**config.mk**
```make
export PLATFORM = ihp-sg13g2
export DESIGN_NAME = fixed_latency_stage_ctrl_flat
export DESIGN_NICKNAME = d
export VERILOG_FILES = /design/src/rtl/fixed_latency_stage_ctrl_if.sv /design/src/rtl/fixed_latency_stage_ctrl.sv /design/src/flat_wrapper.sv
export SDC_FILE = /design/constraint.sdc
export NUM_CORES = 1
export LEC_CHECK = 0
export BUFFER_PORTS_ARGS = -buffer_cell sg13g2_buf_2
export CORE_AREA = 30 30 250 253
export CTS_BUF_LIST = sg13g2_buf_4
export DETAILED_ROUTE_END_ITERATION = 7
export DIE_AREA = 0 0 280 283
export GPL_ROUTABILITY_DRIVEN = 0
export MAX_ROUTING_LAYER = Metal4
export PLACE_DENSITY = 0.91
export SLEW_MARGIN = 20
export SYNTH_ARGS = -nofsm -noshare
export SYNTH_HDL_FRONTEND = slang
export SYNTH_SLANG_ARGS = --single-unit
```
**constraint.sdc**
```tcl
create_clock -name clk -period 1.2 [get_ports clk]
set_input_delay 0.12 -clock clk [delete_from_list [all_inputs] [get_ports clk]]
set_output_delay 0.12 -clock clk [all_outputs]
set_load 0.005 [all_outputs]
```
**src/rtl/fixed_latency_stage_ctrl_if.sv**
```systemverilog
// Handshake and datapath-capture signals of a fixed-latency stage controller.
// master: the surrounding logic (upstream, datapath, downstream).
// slave:  the controller itself.
interface fixed_latency_stage_ctrl_if #(
    parameter int unsigned DATA_WIDTH = 32,
    parameter int unsigned BUF_DEPTH  = 9
);
    localparam int unsigned OCC_W = $clog2(BUF_DEPTH + 1);

    logic                  flush;
    logic                  in_valid;
    logic                  in_ready;
    logic                  dp_issue;
    logic [DATA_WIDTH-1:0] dp_result;
    logic                  dp_result_valid;
    logic                  out_valid;
    logic                  out_ready;
    logic [DATA_WIDTH-1:0] out_data;
    logic [OCC_W-1:0]      occupancy;
    logic                  idle;

    modport master (
        output flush, in_valid, dp_result, out_ready,
        input  in_ready, dp_issue, dp_result_valid, out_valid, out_data, occupancy, idle
    );

    modport slave (
        input  flush, in_valid, dp_result, out_ready,
        output in_ready, dp_issue, dp_result_valid, out_valid, out_data, occupancy, idle
    );
endinterface

```
**src/rtl/fixed_latency_stage_ctrl.sv**
```systemverilog
// Ready/valid controller for a non-stallable fixed-latency datapath.
// Issues are tracked by a valid-tag shift register; results land in a credit
// protected circular FIFO, so a result never arrives while the FIFO is full.
module fixed_latency_stage_ctrl #(
    parameter int unsigned LATENCY    = 7,
    parameter int unsigned II         = 1,
    parameter int unsigned DATA_WIDTH = 32,
    parameter int unsigned BUF_DEPTH  = 9
) (
    input logic                       clk,
    input logic                       rst,
    fixed_latency_stage_ctrl_if.slave bus
);
    localparam int unsigned OCC_W = $clog2(BUF_DEPTH + 1);
    localparam int unsigned PTR_W = (BUF_DEPTH > 1) ? $clog2(BUF_DEPTH) : 1;
    localparam logic [PTR_W-1:0] LAST_PTR = PTR_W'(BUF_DEPTH - 1);

    logic [LATENCY-1:0]    tags;
    logic [DATA_WIDTH-1:0] mem [BUF_DEPTH];
    logic [PTR_W-1:0]      wr_ptr;
    logic [PTR_W-1:0]      rd_ptr;
    logic [OCC_W-1:0]      buf_cnt;
    logic [OCC_W-1:0]      occ;
    logic                  ii_zero;
    logic                  in_ready;
    logic                  dp_issue;
    logic                  wr_en;
    logic                  out_valid;
    logic                  pop;

    // Circular pointer increment; depth need not be a power of two
    function automatic logic [PTR_W-1:0] ptr_inc(input logic [PTR_W-1:0] p);
        return (p == LAST_PTR) ? '0 : p + PTR_W'(1);
    endfunction

    // Accept only when spacing has elapsed and a result slot is reserved
    assign in_ready  = ~rst & ~bus.flush & ii_zero & (occ < OCC_W'(BUF_DEPTH));
    assign dp_issue  = bus.in_valid & in_ready;
    assign wr_en     = tags[LATENCY-1] & ~bus.flush;
    assign out_valid = (buf_cnt != '0) & ~bus.flush;
    assign pop       = out_valid & bus.out_ready;

    assign bus.in_ready        = in_ready;
    assign bus.dp_issue        = dp_issue;
    assign bus.dp_result_valid = tags[LATENCY-1];
    assign bus.out_valid       = out_valid;
    assign bus.out_data        = (buf_cnt != '0) ? mem[rd_ptr] : '0;
    assign bus.occupancy       = occ;
    assign bus.idle            = (occ == '0);

    // Minimum issue spacing counter; degenerates to a constant for II == 1
    if (II > 1) begin : g_ii
        localparam int unsigned II_W = $clog2(II);
        logic [II_W-1:0] ii_cnt;

        // Reload on issue, count down to zero otherwise
        always_ff @(posedge clk or posedge rst) begin
            if (rst) begin
                ii_cnt <= '0;
            end else if (bus.flush) begin
                ii_cnt <= '0;
            end else if (dp_issue) begin
                ii_cnt <= II_W'(II - 1);
            end else if (ii_cnt != '0) begin
                ii_cnt <= ii_cnt - II_W'(1);
            end
        end

        assign ii_zero = (ii_cnt == '0);
    end else begin : g_no_ii
        assign ii_zero = 1'b1;
    end

    // Valid-tag pipeline mirroring the datapath depth
    always_ff @(posedge clk or posedge rst) begin
        if (rst) begin
            tags <= '0;
        end else if (bus.flush) begin
            tags <= '0;
        end else begin
            tags <= (tags << 1) | LATENCY'(dp_issue);
        end
    end

    // Result storage; contents need no reset since pointers gate visibility
    always_ff @(posedge clk) begin
        if (wr_en) begin
            mem[wr_ptr] <= bus.dp_result;
        end
    end

    // FIFO pointers and fill count
    always_ff @(posedge clk or posedge rst) begin
        if (rst) begin
            wr_ptr  <= '0;
            rd_ptr  <= '0;
            buf_cnt <= '0;
        end else if (bus.flush) begin
            wr_ptr  <= '0;
            rd_ptr  <= '0;
            buf_cnt <= '0;
        end else begin
            if (wr_en) begin
                wr_ptr <= ptr_inc(wr_ptr);
            end
            if (pop) begin
                rd_ptr <= ptr_inc(rd_ptr);
            end
            case ({wr_en, pop})
                2'b10:   buf_cnt <= buf_cnt + OCC_W'(1);
                2'b01:   buf_cnt <= buf_cnt - OCC_W'(1);
                default: buf_cnt <= buf_cnt;
            endcase
        end
    end

    // Credit count: in-flight plus buffered transactions
    always_ff @(posedge clk or posedge rst) begin
        if (rst) begin
            occ <= '0;
        end else if (bus.flush) begin
            occ <= '0;
        end else begin
            case ({dp_issue, pop})
                2'b10:   occ <= occ + OCC_W'(1);
                2'b01:   occ <= occ - OCC_W'(1);
                default: occ <= occ;
            endcase
        end
    end
endmodule

```
**src/flat_wrapper.sv**
```systemverilog
// flat-port wrapper written by rule: the top's interface ports become plain ports
module fixed_latency_stage_ctrl_flat 
#(
    parameter int unsigned LATENCY    = 7,
    parameter int unsigned II         = 1,
    parameter int unsigned DATA_WIDTH = 32,
    parameter int unsigned BUF_DEPTH  = 9
)
  (clk, rst, bus_flush, bus_in_valid, bus_dp_result, bus_out_ready, bus_in_ready, bus_dp_issue, bus_dp_result_valid, bus_out_valid, bus_out_data, bus_occupancy, bus_idle);
  fixed_latency_stage_ctrl_if #(.DATA_WIDTH(DATA_WIDTH), .BUF_DEPTH(BUF_DEPTH)) bus_i ();
  input logic clk;
  input logic rst;
  input wire logic [$bits(bus_i.flush)-1:0] bus_flush;
  input wire logic [$bits(bus_i.in_valid)-1:0] bus_in_valid;
  input wire logic [$bits(bus_i.dp_result)-1:0] bus_dp_result;
  input wire logic [$bits(bus_i.out_ready)-1:0] bus_out_ready;
  output wire logic [$bits(bus_i.in_ready)-1:0] bus_in_ready;
  output wire logic [$bits(bus_i.dp_issue)-1:0] bus_dp_issue;
  output wire logic [$bits(bus_i.dp_result_valid)-1:0] bus_dp_result_valid;
  output wire logic [$bits(bus_i.out_valid)-1:0] bus_out_valid;
  output wire logic [$bits(bus_i.out_data)-1:0] bus_out_data;
  output wire logic [$bits(bus_i.occupancy)-1:0] bus_occupancy;
  output wire logic [$bits(bus_i.idle)-1:0] bus_idle;
  assign bus_i.flush = bus_flush;
  assign bus_i.in_valid = bus_in_valid;
  assign bus_i.dp_result = bus_dp_result;
  assign bus_i.out_ready = bus_out_ready;
  assign bus_in_ready = bus_i.in_ready;
  assign bus_dp_issue = bus_i.dp_issue;
  assign bus_dp_result_valid = bus_i.dp_result_valid;
  assign bus_out_valid = bus_i.out_valid;
  assign bus_out_data = bus_i.out_data;
  assign bus_occupancy = bus_i.occupancy;
  assign bus_idle = bus_i.idle;
  fixed_latency_stage_ctrl #(.LATENCY(LATENCY), .II(II), .DATA_WIDTH(DATA_WIDTH), .BUF_DEPTH(BUF_DEPTH)) u_core (.clk(clk), .rst(rst), .bus(bus_i));
endmodule
```
**ihp-sg13g2_excerpts/config.mk**
```make
# Some lines of ihp-sg13g2/config.mk
# A value set with ?= is a default, which the design's own settings replace.
export DONT_USE_CELLS += \
sg13g2_lgcp_1 \
sg13g2_sighold \
sg13g2_slgcp_1 \
sg13g2_dfrbp_2
export CORE_MARGIN ?= 17.5
export PLACE_DENSITY ?= 0.65
export MIN_ROUTING_LAYER    ?= Metal2
export MAX_ROUTING_LAYER    ?= Metal5
```
**ihp-sg13g2_excerpts/tech.lef**
```lef
# Some lines of ihp-sg13g2/lef/sg13g2_tech.lef
LAYER Metal1
  TYPE ROUTING ;
  DIRECTION HORIZONTAL ;
  PITCH 0.42 ;
  WIDTH 0.16 ;
END Metal1
LAYER Metal2
  TYPE ROUTING ;
  DIRECTION VERTICAL ;
  PITCH 0.48 ;
  WIDTH 0.20 ;
END Metal2
LAYER Metal3
  TYPE ROUTING ;
  DIRECTION HORIZONTAL ;
  PITCH 0.42 ;
  WIDTH 0.20 ;
END Metal3
LAYER Metal4
  TYPE ROUTING ;
  DIRECTION VERTICAL ;
  PITCH 0.48 ;
  WIDTH 0.20 ;
END Metal4
LAYER Metal5
  TYPE ROUTING ;
  DIRECTION HORIZONTAL ;
  PITCH 0.42 ;
  WIDTH 0.20 ;
END Metal5
# Some lines of ihp-sg13g2/lef/sg13g2_stdcell.lef
SITE CoreSite
  CLASS CORE ;
  SIZE 0.48 BY 3.78 ;
END CoreSite
```
**ihp-sg13g2_excerpts/setRC.tcl**
```tcl
# Some lines of ihp-sg13g2/setRC.tcl
# Resistance in kohm and capacitance in pF, per um of wire. Final timing uses extracted values instead.
set_layer_rc -layer Metal2 -resistance 2.53519E-03 -capacitance 1.69121E-04
set_layer_rc -layer Metal3 -resistance 1.54329E-03 -capacitance 1.82832E-04
set_layer_rc -layer Metal4 -resistance 6.31424E-04 -capacitance 1.66454E-04
set_layer_rc -layer Metal5 -resistance 6.84051E-04 -capacitance 8.57431E-05
set_wire_rc -signal -resistance 2.07259E-03 -capacitance 1.73072E-04
set_wire_rc -clock -resistance 2.48603E-03 -capacitance 1.44812E-04
```
**ihp-sg13g2_excerpts/cells.lib**
```liberty
/* Parts of the Liberty data used for synthesis and timing (excerpt, values as in the source). It
   holds, for a selection of cell families, the type with the most instances after synthesis of the
   first run. Some cells of the worst setup path after layout of the first run are included. Delay
   tables are given for some arcs of that path, cut to the rows and columns near its slews and
   loads. The other tables are samples, cut to their first index points. Everything else is left
   out. */
/* ihp-sg13g2/lib/sg13g2_stdcell_typ_1p20V_25C.lib */
library (sg13g2_stdcell_typ_1p20V_25C) {
  delay_model : table_lookup;
  capacitive_load_unit (1,pf);
  leakage_power_unit : "1pW";
  time_unit : "1ns";
  voltage_unit : "1V";
  nom_temperature : 25;
  nom_voltage : 1.2;
  operating_conditions (sg13g2_stdcell_typ_1p20V_25C) {
    process : 1;
    temperature : 25;
    voltage : 1.2;
  }
  power_lut_template (POWER_7x7ds1) {
    variable_1 : input_transition_time;
    variable_2 : total_output_net_capacitance;
  }
  lu_table_template (TIMING_DELAY_7x7ds1) {
    variable_1 : input_net_transition;
    variable_2 : total_output_net_capacitance;
  }
  power_lut_template (passive_POWER_7x1ds1) {
    variable_1 : input_transition_time;
  }
  cell (sg13g2_buf_1) {
    area : 7.2576;
    cell_leakage_power : 110.317;
    pin (X) {
      direction : "output";
      function : "A";
      max_capacitance : 0.3;
    }
    pin (A) {
      direction : "input";
      capacitance : 0.00226339;
    }
  }
  cell (sg13g2_buf_16) {
    area : 45.36;
    pin (X) {
      direction : "output";
      function : "A";
      max_capacitance : 4.8;
      timing () {
        related_pin : "A";
        timing_sense : positive_unate;
        timing_type : combinational;
        cell_rise (TIMING_DELAY_7x7ds1) {
          index_1 ("0.0186, 0.0966, 0.174");
          index_2 ("0.001, 0.3744");
          values ( \
            "0.0559696, 0.129942", \
            "0.09361, 0.168776", \
            "0.118026, 0.195208" \
          );
        }
      }
    }
    pin (A) {
      direction : "input";
      capacitance : 0.0170499;
    }
  }
  cell (sg13g2_buf_2) {
    area : 9.072;
    pin (X) {
      direction : "output";
      function : "A";
      max_capacitance : 0.6;
      timing () {
        related_pin : "A";
        timing_sense : positive_unate;
        timing_type : combinational;
        cell_fall (TIMING_DELAY_7x7ds1) {
          index_1 ("0.0186, 0.0966");
          index_2 ("0.001, 0.0468");
          values ( \
            "0.0610477, 0.122568", \
            "0.0973287, 0.160149" \
          );
        }
      }
    }
    pin (A) {
      direction : "input";
      capacitance : 0.00261926;
    }
  }
  cell (sg13g2_buf_8) {
    area : 23.5872;
    pin (X) {
      direction : "output";
      function : "A";
      max_capacitance : 2.4;
      timing () {
        related_pin : "A";
        timing_sense : positive_unate;
        timing_type : combinational;
        cell_rise (TIMING_DELAY_7x7ds1) {
          index_1 ("0.0186, 0.0966");
          index_2 ("0.001, 0.1872");
          values ( \
            "0.0558704, 0.128711", \
            "0.0936785, 0.167695" \
          );
        }
      }
    }
    pin (A) {
      direction : "input";
      capacitance : 0.00856578;
    }
  }
  cell (sg13g2_dfrbpq_1) {
    area : 48.9888;
    cell_leakage_power : 510.516;
    pin (Q) {
      direction : "output";
      function : "IQ";
      max_capacitance : 0.3;
    }
    pin (CLK) {
      direction : "input";
      capacitance : 0.00276968;
      internal_power () {
        rise_power (passive_POWER_7x1ds1) {
          index_1 ("0.0186, 0.0966, 0.174");
          values ( \
            "0.0110468, 0.0106605, 0.0106869" \
          );
        }
      }
    }
    pin (D) {
      direction : "input";
      capacitance : 0.00141962;
    }
    pin (RESET_B) {
      direction : "input";
      capacitance : 0.00508666;
    }
    ff (IQ,IQN) {
      clear : "RESET_B'";
      clocked_on : "CLK";
      next_state : "D";
    }
  }
  cell (sg13g2_dfrbpq_2) {
    area : 50.8032;
    pin (Q) {
      direction : "output";
      function : "IQ";
      max_capacitance : 0.6;
      timing () {
        related_pin : "CLK";
        timing_sense : non_unate;
        timing_type : rising_edge;
        cell_rise (TIMING_DELAY_7x7ds1) {
          index_1 ("0.0186, 0.0966, 0.174");
          index_2 ("0.001, 0.0468");
          values ( \
            "0.167479, 0.239245", \
            "0.205028, 0.276785", \
            "0.230715, 0.302456" \
          );
        }
      }
    }
    pin (CLK) {
      direction : "input";
      capacitance : 0.00277906;
    }
    pin (D) {
      direction : "input";
      capacitance : 0.00142328;
    }
    pin (RESET_B) {
      direction : "input";
      capacitance : 0.00513072;
    }
    ff (IQ,IQN) {
      clear : "RESET_B'";
      clocked_on : "CLK";
      next_state : "D";
    }
  }
  cell (sg13g2_mux2_1) {
    area : 18.144;
    cell_leakage_power : 246.339;
    pin (X) {
      direction : "output";
      function : "(!S*A0)+(S*A1)";
      max_capacitance : 0.3;
      timing () {
        related_pin : "A1";
        timing_sense : positive_unate;
        timing_type : combinational;
        cell_fall (TIMING_DELAY_7x7ds1) {
          index_1 ("0.0186, 0.0966");
          index_2 ("0.001, 0.0234, 0.039");
          values ( \
            "0.0969935, 0.171768, 0.209285", \
            "0.128675, 0.204437, 0.242149" \
          );
        }
      }
      internal_power () {
        related_pin : "S";
        rise_power (POWER_7x7ds1) {
          index_1 ("0.0186, 0.0966");
          index_2 ("0.001, 0.0234, 0.039");
          values ( \
            "0.00907677, 0.00945737, 0.00948487", \
            "0.00898543, 0.00934673, 0.00940513" \
          );
        }
      }
    }
    pin (A0) {
      direction : "input";
      capacitance : 0.00278055;
    }
    pin (A1) {
      direction : "input";
      capacitance : 0.00288461;
    }
    pin (S) {
      direction : "input";
      capacitance : 0.00505031;
    }
  }
  cell (sg13g2_nor2_1) {
    area : 7.2576;
    pin (Y) {
      direction : "output";
      function : "!(A+B)";
      max_capacitance : 0.3;
      timing () {
        related_pin : "B";
        timing_sense : negative_unate;
        timing_type : combinational;
        cell_fall (TIMING_DELAY_7x7ds1) {
          index_1 ("0.0966, 0.174");
          index_2 ("0.001, 0.0234");
          values ( \
            "0.0431965, 0.119781", \
            "0.0545436, 0.154157" \
          );
        }
      }
    }
    pin (A) {
      direction : "input";
      capacitance : 0.00304068;
    }
    pin (B) {
      direction : "input";
      capacitance : 0.00291906;
    }
  }
  cell (sg13g2_o21ai_1) {
    area : 9.072;
    pin (Y) {
      direction : "output";
      function : "!((A1+A2)*B1)";
      max_capacitance : 0.3;
      timing () {
        related_pin : "A2";
        timing_sense : negative_unate;
        timing_type : combinational;
        cell_rise (TIMING_DELAY_7x7ds1) {
          index_1 ("0.0186, 0.0966");
          index_2 ("0.001, 0.0234, 0.039");
          values ( \
            "0.0584838, 0.216364, 0.323736", \
            "0.0878974, 0.251992, 0.359716" \
          );
        }
      }
    }
    pin (A1) {
      direction : "input";
      capacitance : 0.00337155;
    }
    pin (A2) {
      direction : "input";
      capacitance : 0.0033406;
    }
    pin (B1) {
      direction : "input";
      capacitance : 0.00320963;
    }
  }
}
```
==> Use of the excerpt's cells after synthesis of the first run <==
{ "synth_cells_by_type": {"columns": ["lib_cell", "n", "total_area_um2"], "rows": [
  ["mux2_1", 321, 5824.2],
  ["dfrbpq_1", 311, 15235.5],
  ["buf_1", 58, 420.9],
  ["nor2_1", 51, 370.1],
  ["o21ai_1", 35, 317.5],
  ["buf_2", 27, 244.9],
  ["buf_8", 12, 283.0],
  ["buf_16", 1, 45.4],
  ["other types (25)", 203, 3908.2],
  ["all cells", 1019, 26649.9]
]} }

==> Cell delays on the worst setup path of the routed design of the first run <==
Loads are pin plus wire capacitance. Wire resistance can move a delay away from a plain table lookup.
{ "layout_launch": {"kind": "flip-flop to output port", "launch_clock_arrival_ns": 0.4162} }
{ "layout_path_arcs": {"columns": ["lib_cell", "pins", "edges", "input_wire_delay_ns", "in_slew_ns", "load_cap_pF", "arc_delay_ns"], "rows": [
  ["dfrbpq_2", "CLK -> Q", "rise -> rise", 0.0000, 0.0474, 0.0378, 0.2386],
  ["buf_8", "A -> X", "rise -> rise", 0.0003, 0.0869, 0.0965, 0.1248],
  ["buf_16", "A -> X", "rise -> rise", 0.0034, 0.0618, 0.0850, 0.0930],
  ["mux4_1", "S0 -> X", "rise -> fall", 0.0024, 0.0355, 0.0082, 0.2294],
  ["mux2_1", "A1 -> X", "fall -> fall", 0.0001, 0.0526, 0.0060, 0.1275],
  ["o21ai_1", "A2 -> Y", "fall -> rise", 0.0001, 0.0428, 0.0105, 0.1352],
  ["nor2_1", "B -> Y", "rise -> fall", 0.0002, 0.1354, 0.0082, 0.0772],
  ["buf_2", "A -> X", "fall -> fall", 0.0001, 0.0526, 0.0112, 0.0906]
]} }
{ "layout_capture": {"arrival_time_ns": 1.5394, "required_time_ns": 1.0800, "setup_slack_ns": -0.4594} }

==> metrics.md, run 1 <==
| Metric | Value |
|---|---|
| Rel. slew slack | between 90% and 100% |
| Commonest non-fill, non-tap cell in the layout | mux2_1 |
| Drt first-iter violations | about 490 |
| Final instance area | between 0.03 and 0.04 mm2 |
| Overall die area | around 0.08 mm2 |
| Most frequent cells in the layout | 320 x mux2_1, 298 x dfrbpq_1, 288 x tiehi, 100 x buf_2, 100 x buf_1 |
| Number of diodes | 0 |
| Vias in the first global route | approximately 10,000 |
| Top delay family on crit path | multiplexers |
| Tcrit/Tclk final | 138% |
| Max-fanout violation count | 0 |
| Cell total after placement | between 1,000 and 1,500 |
| Register area share after synthesis | about 57% |
| CP max-delay cell | dfrbpq_2 |
| Post-detail-place hpwl | ~35 mm |
| Chip Width | ~280 um |
| # setup viols final | 52 |
| Area Growth Syn to Fin | 24.7% |
| Worst Hold Slack | between 0.05 and 0.06 ns |
| Worst path required time | between 1 and 1.5 ns |
| Drt wl/cell | ~32 um |
| Xor/xnor cell area share of the yosys netlist | less than 1% |
| Netlist cell types | 33 |
| Final std cells w/o fill | around 1,600 |
| Synthesized instance count | 1,019 |
| Residual DRC count | 0 |
| Mapped Area | about 0.027 mm2 |
| Max VDD drop | between 10 and 15 mV |
| Max cap viols | 0 |
| H-tree levels | 3 |
| Largest net degree at the start of global routing | 9 |
| Total track usage | 11.0% |
| CTS Buffer Depth | 3 |
| P_leak | about 1.2 uW |
| Critical path peak fanout | 8 |
| Clk_skew | ~0.032 ns |
| CP Class | flip-flop to output port |
| Critical Path End Type | output port |
| Synthesis Warnings | 1 |
| Root Driver | buf_4 |
| Slew at the pin closest to its max-slew limit | around 0.25 ns |
| Worst setup margin | -0.459 ns |
| Initial Util | 55.4% |
| Fin nets | about 1,600 |
| Simple-Gate Fraction of Synth Area | ~5% |
| Final hold vios | 0 |
| Crit path DAT | between 1.5 and 2 ns |
| Total Wirelength | about 51 mm |
| RSZ-0062 raised after global routing | true |
| Core area | roughly 0.048 mm2 |
| HP Class | primary input to flip-flop |
| Post-layout min period | 1.66 ns |
| Yosys reg bits | ~310 |
| Syn Area/Cell | between 20 and 30 um2 |
| Crit path launch type | flip-flop |
| Placement Cell Area | 0.0305 mm2 |
| Worst path cell trace | buf_8 -> buf_16 -> mux4_1 -> mux2_1 -> o21ai_1 -> nor2_1 -> buf_2 |
| Pre-antenna DRT Iters | 4 |
| Site Rows | between 50 and 60 |
| Fin. max-slew vios | 0 |
| Gr ovfl total | 0 |
| Max Clk Rate | roughly 600 MHz |
| Reg clk slew, reported paths | 0.05 ns |
| DIE HEIGHT | between 200 and 300 um |
| Mux cell area share after synthesis | between 30% and 40% |
| IO Pins | 78 |
| Largest family of logic cells by synthesized area | multiplexers |
| Detail Route Antenna Nets | 0 |
| First-pass GRT wire length | 75.0 mm |
| Failing checks | setup timing |
| Run status | complete, but fails checks |
| Sink Count | approximately 310 |
| Util after Layout | between 60 and 70% |
| Worst Path Buf+Inv | 3 |
| Post-synthesis compound-gate area fraction | roughly 1.7% |
| CTS tree | built |
| Share of layout cells above drive strength 1 | between 10% and 20% |
| Clock latency on the worst-skew pair | approximately 0.42 ns |
| CTS Buf Count | about 60 |
| Slowest cell delay on critical path | around 0.24 ns |
| TAP cells | 0 |
| Pwr dens | ~660 mW/mm2 |
| IO Port Bufs | 77 |
| Via count | 9,726 |
| Antenna violations before repair | 0 |
| Routed vias/inst | just over 6 |
[cells in the mapped netlist, drive strengths merged]
| master | instances | area, um2 |
|---|---|---|
| mux2 | 321 | 5820 |
| dfrbpq | 311 | 15200 |
| buf | 109 | 1150 |
| mux4 | 64 | 2440 |
| nor2 | 51 | 370 |
| nand2b | 38 | 350 |
| o21ai | 35 | 318 |
| nand2 | 11 | 90.7 |
| nor2b | 11 | 99.8 |
| a21oi | 10 | 90.7 |
| inv | 9 | 54.4 |
| xnor2 | 8 | 116 |
| nor4 | 7 | 120 |
| and2 | 6 | 54.4 |
| nor3 | 6 | 68.9 |
| nand3 | 4 | 36.3 |
| nand4 | 4 | 43.5 |
| a221oi | 3 | 43.5 |
| and4 | 3 | 43.5 |
| nand3b | 3 | 38.1 |
| xor2 | 2 | 29.0 |
| a22oi | 1 | 10.8 |
| and3 | 1 | 12.7 |
| tiehi | 1 | 7.26 |
[power breakdown]
part / internal (uW) / switching (uW) / total, uW
logic: 1820 / 1140 / 2960
registers: 14100 / 63.0 / 14200
clock network: 2080 / 2560 / 4640
total: 18000 / 3760 / 21800
[what timing repair did]
action,4_1_cts,5_1_grt
hold buffers,34,0
setup endpoints to repair,160,209
pin swaps,14,21
hold endpoints to repair,44,0
setup buffers,13,29
gates resized for setup,38,40
[sequential cells by signal, indices dropped and copies added, names as in the netlist]
| register | cells |
|---|---|
| u_core.mem | 288 |
| u_core.tags | 7 |
| u_core.buf_cnt | 4 |
| u_core.bus.occupancy | 4 |
| u_core.rd_ptr | 4 |
| u_core.wr_ptr | 4 |
[tightest hold or removal path, cell delays in order]
cell and delay, ns:
buf_2 0.10, buf_1 0.15, nor3_1 0.07
[kinds of logic after synthesis]
kind of cell / after synthesis
mux: 385
flops: 311
simple gates: 145
buf+inv: 118
compound gates: 49
xor+xnor: 10
other cells: 1
[layout make-up]
cell class | instances | area (um2)
multi-input combinational | 589 | 10300
inverter | 9 | 54.4
clock inverter | 28 | 174
clock buffer | 65 | 943
timing repair buffer | 316 | 4450
tie | 288 | 2090
fill | 1894 | 14900
sequential | 311 | 15300
[worst paths after layout]
path                                               from                                   to  slack (ns)  depth (start not counted)
min in group asynchronous                           rst             u_core.tags[5]$_DFF_PP0_        0.45                          3
setup / recovery           u_core.rd_ptr[1]$_DFFE_PP0P_                      bus_out_data[4]       -0.46                          7
hold / removal                                bus_flush  u_core.bus.occupancy[3]$_DFFE_PP0P_        0.05                          3
setup reg to reg           u_core.wr_ptr[0]$_DFFE_PP0P_          u_core.mem[6][18]$_DFFE_PP_       -0.02                          5
hold reg to reg                u_core.tags[2]$_DFF_PP0_             u_core.tags[3]$_DFF_PP0_        0.24                          1
max in group asynchronous                           rst         u_core.rd_ptr[3]$_DFFE_PP0P_        0.52                          4
[layer usage]
metal | vias up | track usage (%) | routed length [um]
Metal1 | 4830 | - | -
Metal4 | 0 | 0.00536 | 1430
Metal2 | 4683 | 20.5 | 29000
Metal5 | - | - | 0
Metal3 | 213 | 12.3 | 21100
[through the flow]
step	TNS, ns	power, uW	worst slack [ns]
3_5_place_dp	-4.23	16700	-0.0884
4_1_cts	-12.15	21400	-0.428
3_3_place_gp	-0.151	16700	-0.0172
6_report	-12.32	21800	-0.459
2_1_floorplan	0	16100	0.0837
5_1_grt	-19.53	22300	-0.565
No activity file was read; power rests on OpenSTA's default activity.
==> run 2: changes to the inputs <==
Settings changed: REMOVE_ABC_BUFFERS set to 1.
==> run 2 against run 1 <==
Effect of this change: the run still ends with setup timing unresolved; first-iteration DRC count decreased by 11%; non-clock buffer count decreased by 14; worst hold slack better by 0.029 ns; clock-buffer cell count unchanged; combinational power is 3% lower; die area unchanged; flip-flop and latch count is the same; largest power group unchanged; highest routed layer unchanged.
==> metrics.md, run 2 (synthesized netlist as in run 1, its figures left out) <==
| Metric | Value |
|---|---|
| Run status | complete, but fails checks |
| Failing checks | setup timing |
| CTS tree | built |
| Max VDD drop | 13.1 mV (+11%) |
| Combinational power share | 13.2% (-0.4 points) |
| CTS Buf Count | 61 (unchanged) |
| # setup viols final | 33 (-37%) |
| Detail Route Antenna Nets | 0 (unchanged) |
| Area of the multi-input gates | 0.0103 mm2 (about the same) |
| R2r endpoint | u_core.mem[4][29]$_DFFE_PP_ |
| Sink Count | 311 (unchanged) |
| First-pass GRT wire length | 72.6 mm (-3.3%) |
| Chip Width | 280 um (unchanged) |
| TAP cells | 0 (unchanged) |
| Post-layout min period | 1.60 ns (-0.0570 ns) |
| Overall die area | 0.0792 mm2 (unchanged) |
| Core area | 0.0481 mm2 (unchanged) |
| Top flop regs | u_core.mem (288), u_core.tags (7) |
| Site Rows | 58 (unchanged) |
| Final hold vios | 0 (unchanged) |
| Total Wirelength | 48.8 mm (-5.2%) |
| Drt first-iter violations | 438 (-11%) |
| Worst R2R Path Depth | 6 (+1) |
| Number of diodes | 0 (unchanged) |
| Power share of the sequential group | 65.4% (+0.3 points) |
| Max cap viols | 0 (unchanged) |
| Pre-antenna DRT Iters | 4 (unchanged) |
| Worst path required time | 1.08 ns (about the same) |
| Drt wl/cell | 30.4 um (-5.0%) |
| R2R Setup Slk | 0 ns (+0.02 ns) |
| Antenna violations before repair | 0 (unchanged) |
| Crit path to | bus_out_data[0] |
| Top delay family on crit path | multiplexers |
| Area Growth Syn to Fin | 22.6% |
| Routed vias/inst | 5.77 (-4.7%) |
| Largest register by flop count | u_core.mem |
| Via count | 9,251 (-4.9%) |
| Clock latency on the worst-skew pair | 0.42 ns (about the same) |
| Max-fanout violation count | 0 (unchanged) |
| Fillers | 2,013 (+6.3%) |
| Residual DRC count | 0 (unchanged) |
| Total power draw | 21,700 uW (-0.37%) |
| Switching Power | 3740 uW (-0.39%) |
| Final instance area | 0.0327 mm2 (-1.6%) |
| Critical Path Stages | 7 (unchanged) |
| Critical path peak fanout | 7 (-1) |
| Slowest cell delay on critical path | 0.23 ns (about the same) |
| Setup TNS | -11.73 ns (+0.594 ns) |
| Fin nets | 1,599 (-0.87%) |
| Slew at the pin closest to its max-slew limit | 0.265 ns (+0.0190 ns) |
| RSZ-0062 raised after global routing | true |
| DIE HEIGHT | 283 um (unchanged) |
| P_leak | 1.20 uW (-0.34%) |
| Worst Path Buf+Inv | 3 (unchanged) |
| Clock power share | 21.4% (about the same) |
| Post-detail-place hpwl | 35.1 mm (-0.25%) |
| CTS Buffer Depth | 3 (unchanged) |
| CP max-delay cell | dfrbpq_2 |
| Clk_skew | 0.0311 ns (-0.00115 ns) |
| Worst path cell trace | buf_16 -> buf_8 -> mux4_1 -> mux2_2 -> o21ai_1 -> nor2_1 -> buf_2 |
| Most frequent cells in the layout | 319 x mux2_1, 298 x dfrbpq_1, 288 x tiehi, 108 x buf_2, 92 x buf_1 |
| Total track usage | 10.6% (-0.41 points) |
| IO Port Bufs | 77 (unchanged) |
| Worst setup margin | -0.402 ns (+0.0570 ns) |
| Crit path launch type | flip-flop |
| Largest net degree at the start of global routing | 9 (unchanged) |
| CP Class | flip-flop to output port |
| Sw frac | 17.3% (about the same) |
| Root Driver | buf_4 |
| Critical Path Start | u_core.rd_ptr[0]$_DFFE_PP0P_ |
| P_int | 17,900 uW (-0.36%) |
| Initial Util | 55.4% (unchanged) |
| Placement Cell Area | 0.0304 mm2 (-0.46%) |
| Share of layout cells above drive strength 1 | 17.8% (-0.46 points) |
| Max Clk Rate | 624 MHz (+3.6%) |
| Fin. max-slew vios | 0 (unchanged) |
| IO Pins | 78 (unchanged) |
| Rel. slew slack | 89.5% (-0.76 points) |
| Commonest non-fill, non-tap cell in the layout | mux2_1 |
| Max reg flops | 288 (unchanged) |
| Gr ovfl total | 0 (unchanged) |
| Worst r2r src | u_core.tags[6]$_DFF_PP0_ |
| Critical Path End Type | output port |
| Pwr dens | 664 mW/mm2 (+1.3%) |
| Vias in the first global route | 9,947 (-1.9%) |
| HP Class | primary input to flip-flop |
| Tcrit/Tclk final | 134% (-4.8 points) |
| H-tree levels | 3 (unchanged) |
| Reg area | 0.0153 mm2 (unchanged) |
| Reg clk slew, reported paths | 0.05 ns (about the same) |
| Crit path DAT | 1.48 ns (-0.06 ns) |
==> run 2: cell count changes in the layout (fill, tap and decap cells not counted), sizes merged <==
cell and delta:
buf -15, inv +11, dlygate4sd3 +1
==> run 2: area by class of cell <==
| cell class | instances | share of cell area [%] |
|---|---|---|
| Sequential cell | 311 | 46.7 |
| Multi-Input combinational cell | 589 | 31.4 |
| Timing Repair Buffer | 302 | 11.8 |
| Tie cell | 288 | 6.40 |
| Clock buffer | 65 | 2.89 |
| Clock inverter | 39 | 0.694 |
| Inverter | 9 | 0.167 |
==> run 2: through the flow <==
step	util, %	hold WS [ns]	setup slack [ns]	cells
after floorplan	-	0.173	-1.28	1197
after global placement	63.2	0.250	-0.0222	1437
after detailed placement	63.2	0.260	-0.0348	1437
after CTS	67.5	0.0112	-0.434	1592
after global routing	68.0	0.0815	-0.553	1603
final	68.0	0.0814	-0.402	1603
==> run 2: worst reg2reg max path, stage delays in order (launching register included) <==
cell and delay, ns:
dfrbpq_2 0.22, nor2b_2 0.12, buf_2 0.09, nand4_1 0.18
buf_4 0.16, buf_1 0.12, mux2_1 0.16
==> run 2: what timing repair did <==
| item | CTS | global route |
|---|---|---|
| setup endpoints to repair | 105 | 264 |
| hold endpoints to repair | 47 | 0 |
| setup buffers | 16 | 17 |
| hold buffers | 35 | 0 |
| pin swaps | 14 | 11 |
| gates resized for setup | 38 | 25 |
==> run 2: worst min-delay path by stage <==
| stage | startpoint | end | slack, ns | depth (start not counted) |
|---|---|---|---|---|
| 2_1_floorplan | bus_flush | u_core.buf_cnt[1]$_DFFE_PP0P_ | 0.17 | 1 |
| 3_3_place_gp | u_core.tags[2]$_DFF_PP0_ | u_core.tags[3]$_DFF_PP0_ | 0.25 | 1 |
| 3_5_place_dp | u_core.tags[1]$_DFF_PP0_ | u_core.tags[2]$_DFF_PP0_ | 0.26 | 1 |
| 4_1_cts | bus_in_valid | u_core.tags[0]$_DFF_PP0_ | 0.01 | 3 |
| 5_1_grt | bus_in_valid | u_core.tags[0]$_DFF_PP0_ | 0.08 | 4 |
| 6_report | bus_out_ready | u_core.buf_cnt[1]$_DFFE_PP0P_ | 0.08 | 5 |
==> run 2: power by group through the flow <==
stage                     clock [uW]  combinational [uW]  sequential [uW]
after floorplan                    0                1620            14600
after global placement             0                2370            14400
after detailed placement           0                2400            14400
after CTS                       4630                2730            14200
after global routing            5070                3040            14200
final                           4650                2860            14200
==> run 2: metal layers <==
layer	wire length (um)	up-vias	GRT usage, %	part of all wire [%]
Metal1	-	4815	-	-
Metal3	20000	176	11.8	41
Metal2	27700	4260	19.8	57
Metal5	0	-	-	0
Metal4	1180	0	0.0589	2.4
==> run 3: changes to the inputs <==
Settings changed: CORE_AREA 30 30 250 253 to 20 20 240 243, DIE_AREA 0 0 280 283 to 0 0 260 263.
==> run 3 against run 2 <==
Effect of this change: the flow still finishes with violations (setup timing); clock skew shrank 0.011 ns; global-route usage rose by 2.3 points; register-to-register slack barely moved; die area is 14% lower; worst setup slack worse by 0.036 ns.
==> metrics.md, run 3 (synthesized netlist as in run 1, its figures left out) <==
| Metric | Value |
|---|---|
| Run status | complete, but fails checks |
| Failing checks | setup timing |
| Cell total after placement | 1,441 (+0.28%) |
| Drt first-iter violations | 654 (+49%) |
| Total Wirelength | 51.7 mm (+5.9%) |
| Via count | 9,709 (+5.0%) |
| Most Frequent Cell on Critical Path | buf_16 |
| CTS Buffer Depth | 3 (unchanged) |
| Gr ovfl total | 0 (unchanged) |
| Drt wl/cell | 31.7 um (+4.2%) |
| Largest register by flop count | u_core.mem |
| Pre-antenna DRT Iters | 4 (unchanged) |
| Routed vias/inst | 5.96 (+3.2%) |
| Crit path DAT | 1.52 ns (+0.04 ns) |
| Post-layout min period | 1.64 ns (+0.0358 ns) |
| HP Class | primary input to flip-flop |
| Initial Util | 55.3% (-0.12 points) |
| Number of diodes | 0 (unchanged) |
| Site Rows | 58 (unchanged) |
| Slowest cell delay on critical path | 0.28 ns (+0.05 ns) |
| Metal3 routed WL | 20.5 mm (+2.8%) |
| Metal2 WL | 29.7 mm (+7.2%) |
| Commonest non-fill, non-tap cell in the layout | mux2_1 |
| Final std cells w/o fill | 1,630 (+1.7%) |
| Max-fanout violation count | 0 (unchanged) |
| CP Class | flip-flop to output port |
| IO Port Bufs | 77 (unchanged) |
| Clock latency on the worst-skew pair | 0.40 ns (-0.02 ns) |
| Total track usage | 13.0% (+2.3 points) |
| Worst path cell trace | buf_16 -> buf_16 -> mux4_1 -> mux2_1 -> o21ai_1 -> nor2_1 -> buf_2 |
| First-pass GRT wire length | 75.2 mm (+3.6%) |
| Core area | 0.0482 mm2 (+0.22%) |
| Post-detail-place hpwl | 33.9 mm (-3.3%) |
| Max Clk Rate | 610 MHz (-2.2%) |
| Share of layout cells above drive strength 1 | 18.8% (+0.93 points) |
| IO Pins | 78 (unchanged) |
| Most frequent cells in the layout | 321 x mux2_1, 299 x dfrbpq_1, 288 x tiehi, 106 x buf_2, 106 x buf_1 |
| DIE HEIGHT | 263 um (-7.1%) |
| Fin. max-slew vios | 0 (unchanged) |
| Max reg flops | 288 (unchanged) |
| Worst Hold Slack | 0.109 ns (+0.0279 ns) |
| Max VDD drop | 9.78 mV (-25%) |
| Detail Route Antenna Nets | 0 (unchanged) |
| Largest net degree at the start of global routing | 9 (unchanged) |
| Chip Width | 260 um (-7.1%) |
| Metal4 routed WL | 1.50 mm (+27%) |
| P_leak | 1.20 uW (-0.16%) |
| Sink Count | 311 (unchanged) |
| Top flop regs | u_core.mem (288), u_core.tags (7) |
| Max cap viols | 0 (unchanged) |
| Crit path launch type | flip-flop |
| Rel. slew slack | 91.3% (+1.8 points) |
| Residual DRC count | 0 (unchanged) |
| Clk_skew | 0.0204 ns (-0.0107 ns) |
| Final hold vios | 0 (unchanged) |
| CP max-delay cell | mux4_1 |
| Worst R2R Path Depth | 7 (+1) |
| CTS Buf Count | 62 (+1.6%) |
| Place WS | -0.0752 ns (-0.0405 ns) |
| RSZ-0062 raised after global routing | true |
| # setup viols final | 36 (+9.1%) |
| Root Driver | buf_4 |
| Reg clk slew, reported paths | 0.05 ns (about the same) |
| Hold path cells | 4 (-1) |
| Critical path peak fanout | 6 (-1) |
| Overall die area | 0.0684 mm2 (-14%) |
| Area Growth Syn to Fin | 26.0% |
| Worst path required time | 1.08 ns (about the same) |
| Tcrit/Tclk final | 137% (+3.0 points) |
| Fin nets | 1,636 (+2.3%) |
| Antenna violations before repair | 0 (unchanged) |
| Worst setup margin | -0.438 ns (-0.0358 ns) |
| CTS tree | built |
| H-tree levels | 3 (unchanged) |
| Slew at the pin closest to its max-slew limit | 0.219 ns (-0.0458 ns) |
| Critical Path End Type | output port |
| Vias in the first global route | 10,040 (+0.93%) |
| TAP cells | 0 (unchanged) |
| Fillers | 1,864 (-7.4%) |
| Pwr dens | 654 mW/mm2 (-1.5%) |
run 3: cell count changes in the layout (fill, tap and decap cells not counted), sizes merged:
| cell | change |
|---|---|
| inv | -9 |
| buf | +36 |
run 3: repair_timing:
action	4_1_cts	5_1_grt
hold buffers	35	0
endpoints found under the setup margin	113	191
setup buffers	18	43
hold endpoints to repair	37	0
resized for setup	38	56
pin swaps	11	22
run 3: cell type report:
class                           instances  area (um2)  share of cell area [%]
Tie cell                              288        2090                    6.23
Clock inverter                         30         183                   0.546
Multi-Input combinational cell        589       10300                    30.5
Sequential cell                       311       15300                    45.5
Clock buffer                           65         943                    2.81
Inverter                                9        54.4                   0.162
Timing Repair Buffer                  338        4790                    14.3
run 3: worst max-delay path: cells and delay by family, from the launching register on:
kind	cells	cell delay (ns)
multiplexers	2	0.45
flip-flops	1	0.26
AO/OA/AOI/OAI	1	0.09
AND/OR/NAND/NOR	1	0.05
buffers and inverters	3	0.28
run 3: path summary, 6_finish.rpt:
path,slack (ns),to,startpoint
min reg2reg,0.26,u_core.tags[5]$_DFF_PP0_,u_core.tags[4]$_DFF_PP0_
min,0.11,u_core.bus.occupancy[1]$_DFFE_PP0P_,bus_flush
max in group asynchronous,0.50,u_core.wr_ptr[2]$_DFFE_PP0P_,rst
max,-0.44,bus_out_data[22],u_core.rd_ptr[0]$_DFFE_PP0P_
max reg2reg,-0.01,u_core.mem[8][7]$_DFFE_PP_,u_core.tags[6]$_DFF_PP0_
min in group asynchronous,0.46,u_core.bus.occupancy[3]$_DFFE_PP0P_,rst
run 3: report_power, final:
group	internal, uW	switching (uW)	total, uW
registers	14100	77.5	14200
clock network	2080	2510	4590
logic	1940	1210	3150
total	18100	3790	21900
run 3: routing by layer:
metal / GRT usage (%) / vias to the layer above / share of wire [%]
Metal3: 13.6 / 237 / 40
Metal2: 25.0 / 4589 / 57
Metal1: - / 4883 / -
Metal4: 0.0383 / 0 / 2.9
Metal5: - / - / 0
run 3: per-stage QoR:
step / instance area (um2) / util [%] / power [uW] / setup TNS, ns
after global placement: 30500 / 63.3 / 16700 / -0.314
after global routing: 33600 / 69.6 / 22500 / -18.25
final: 33600 / 69.6 / 21900 / -12.21
after detailed placement: 30500 / 63.3 / 16700 / -2.24
after floorplan: 27600 / - / 16200 / -249.18
after CTS: 32700 / 67.9 / 21500 / -12.07
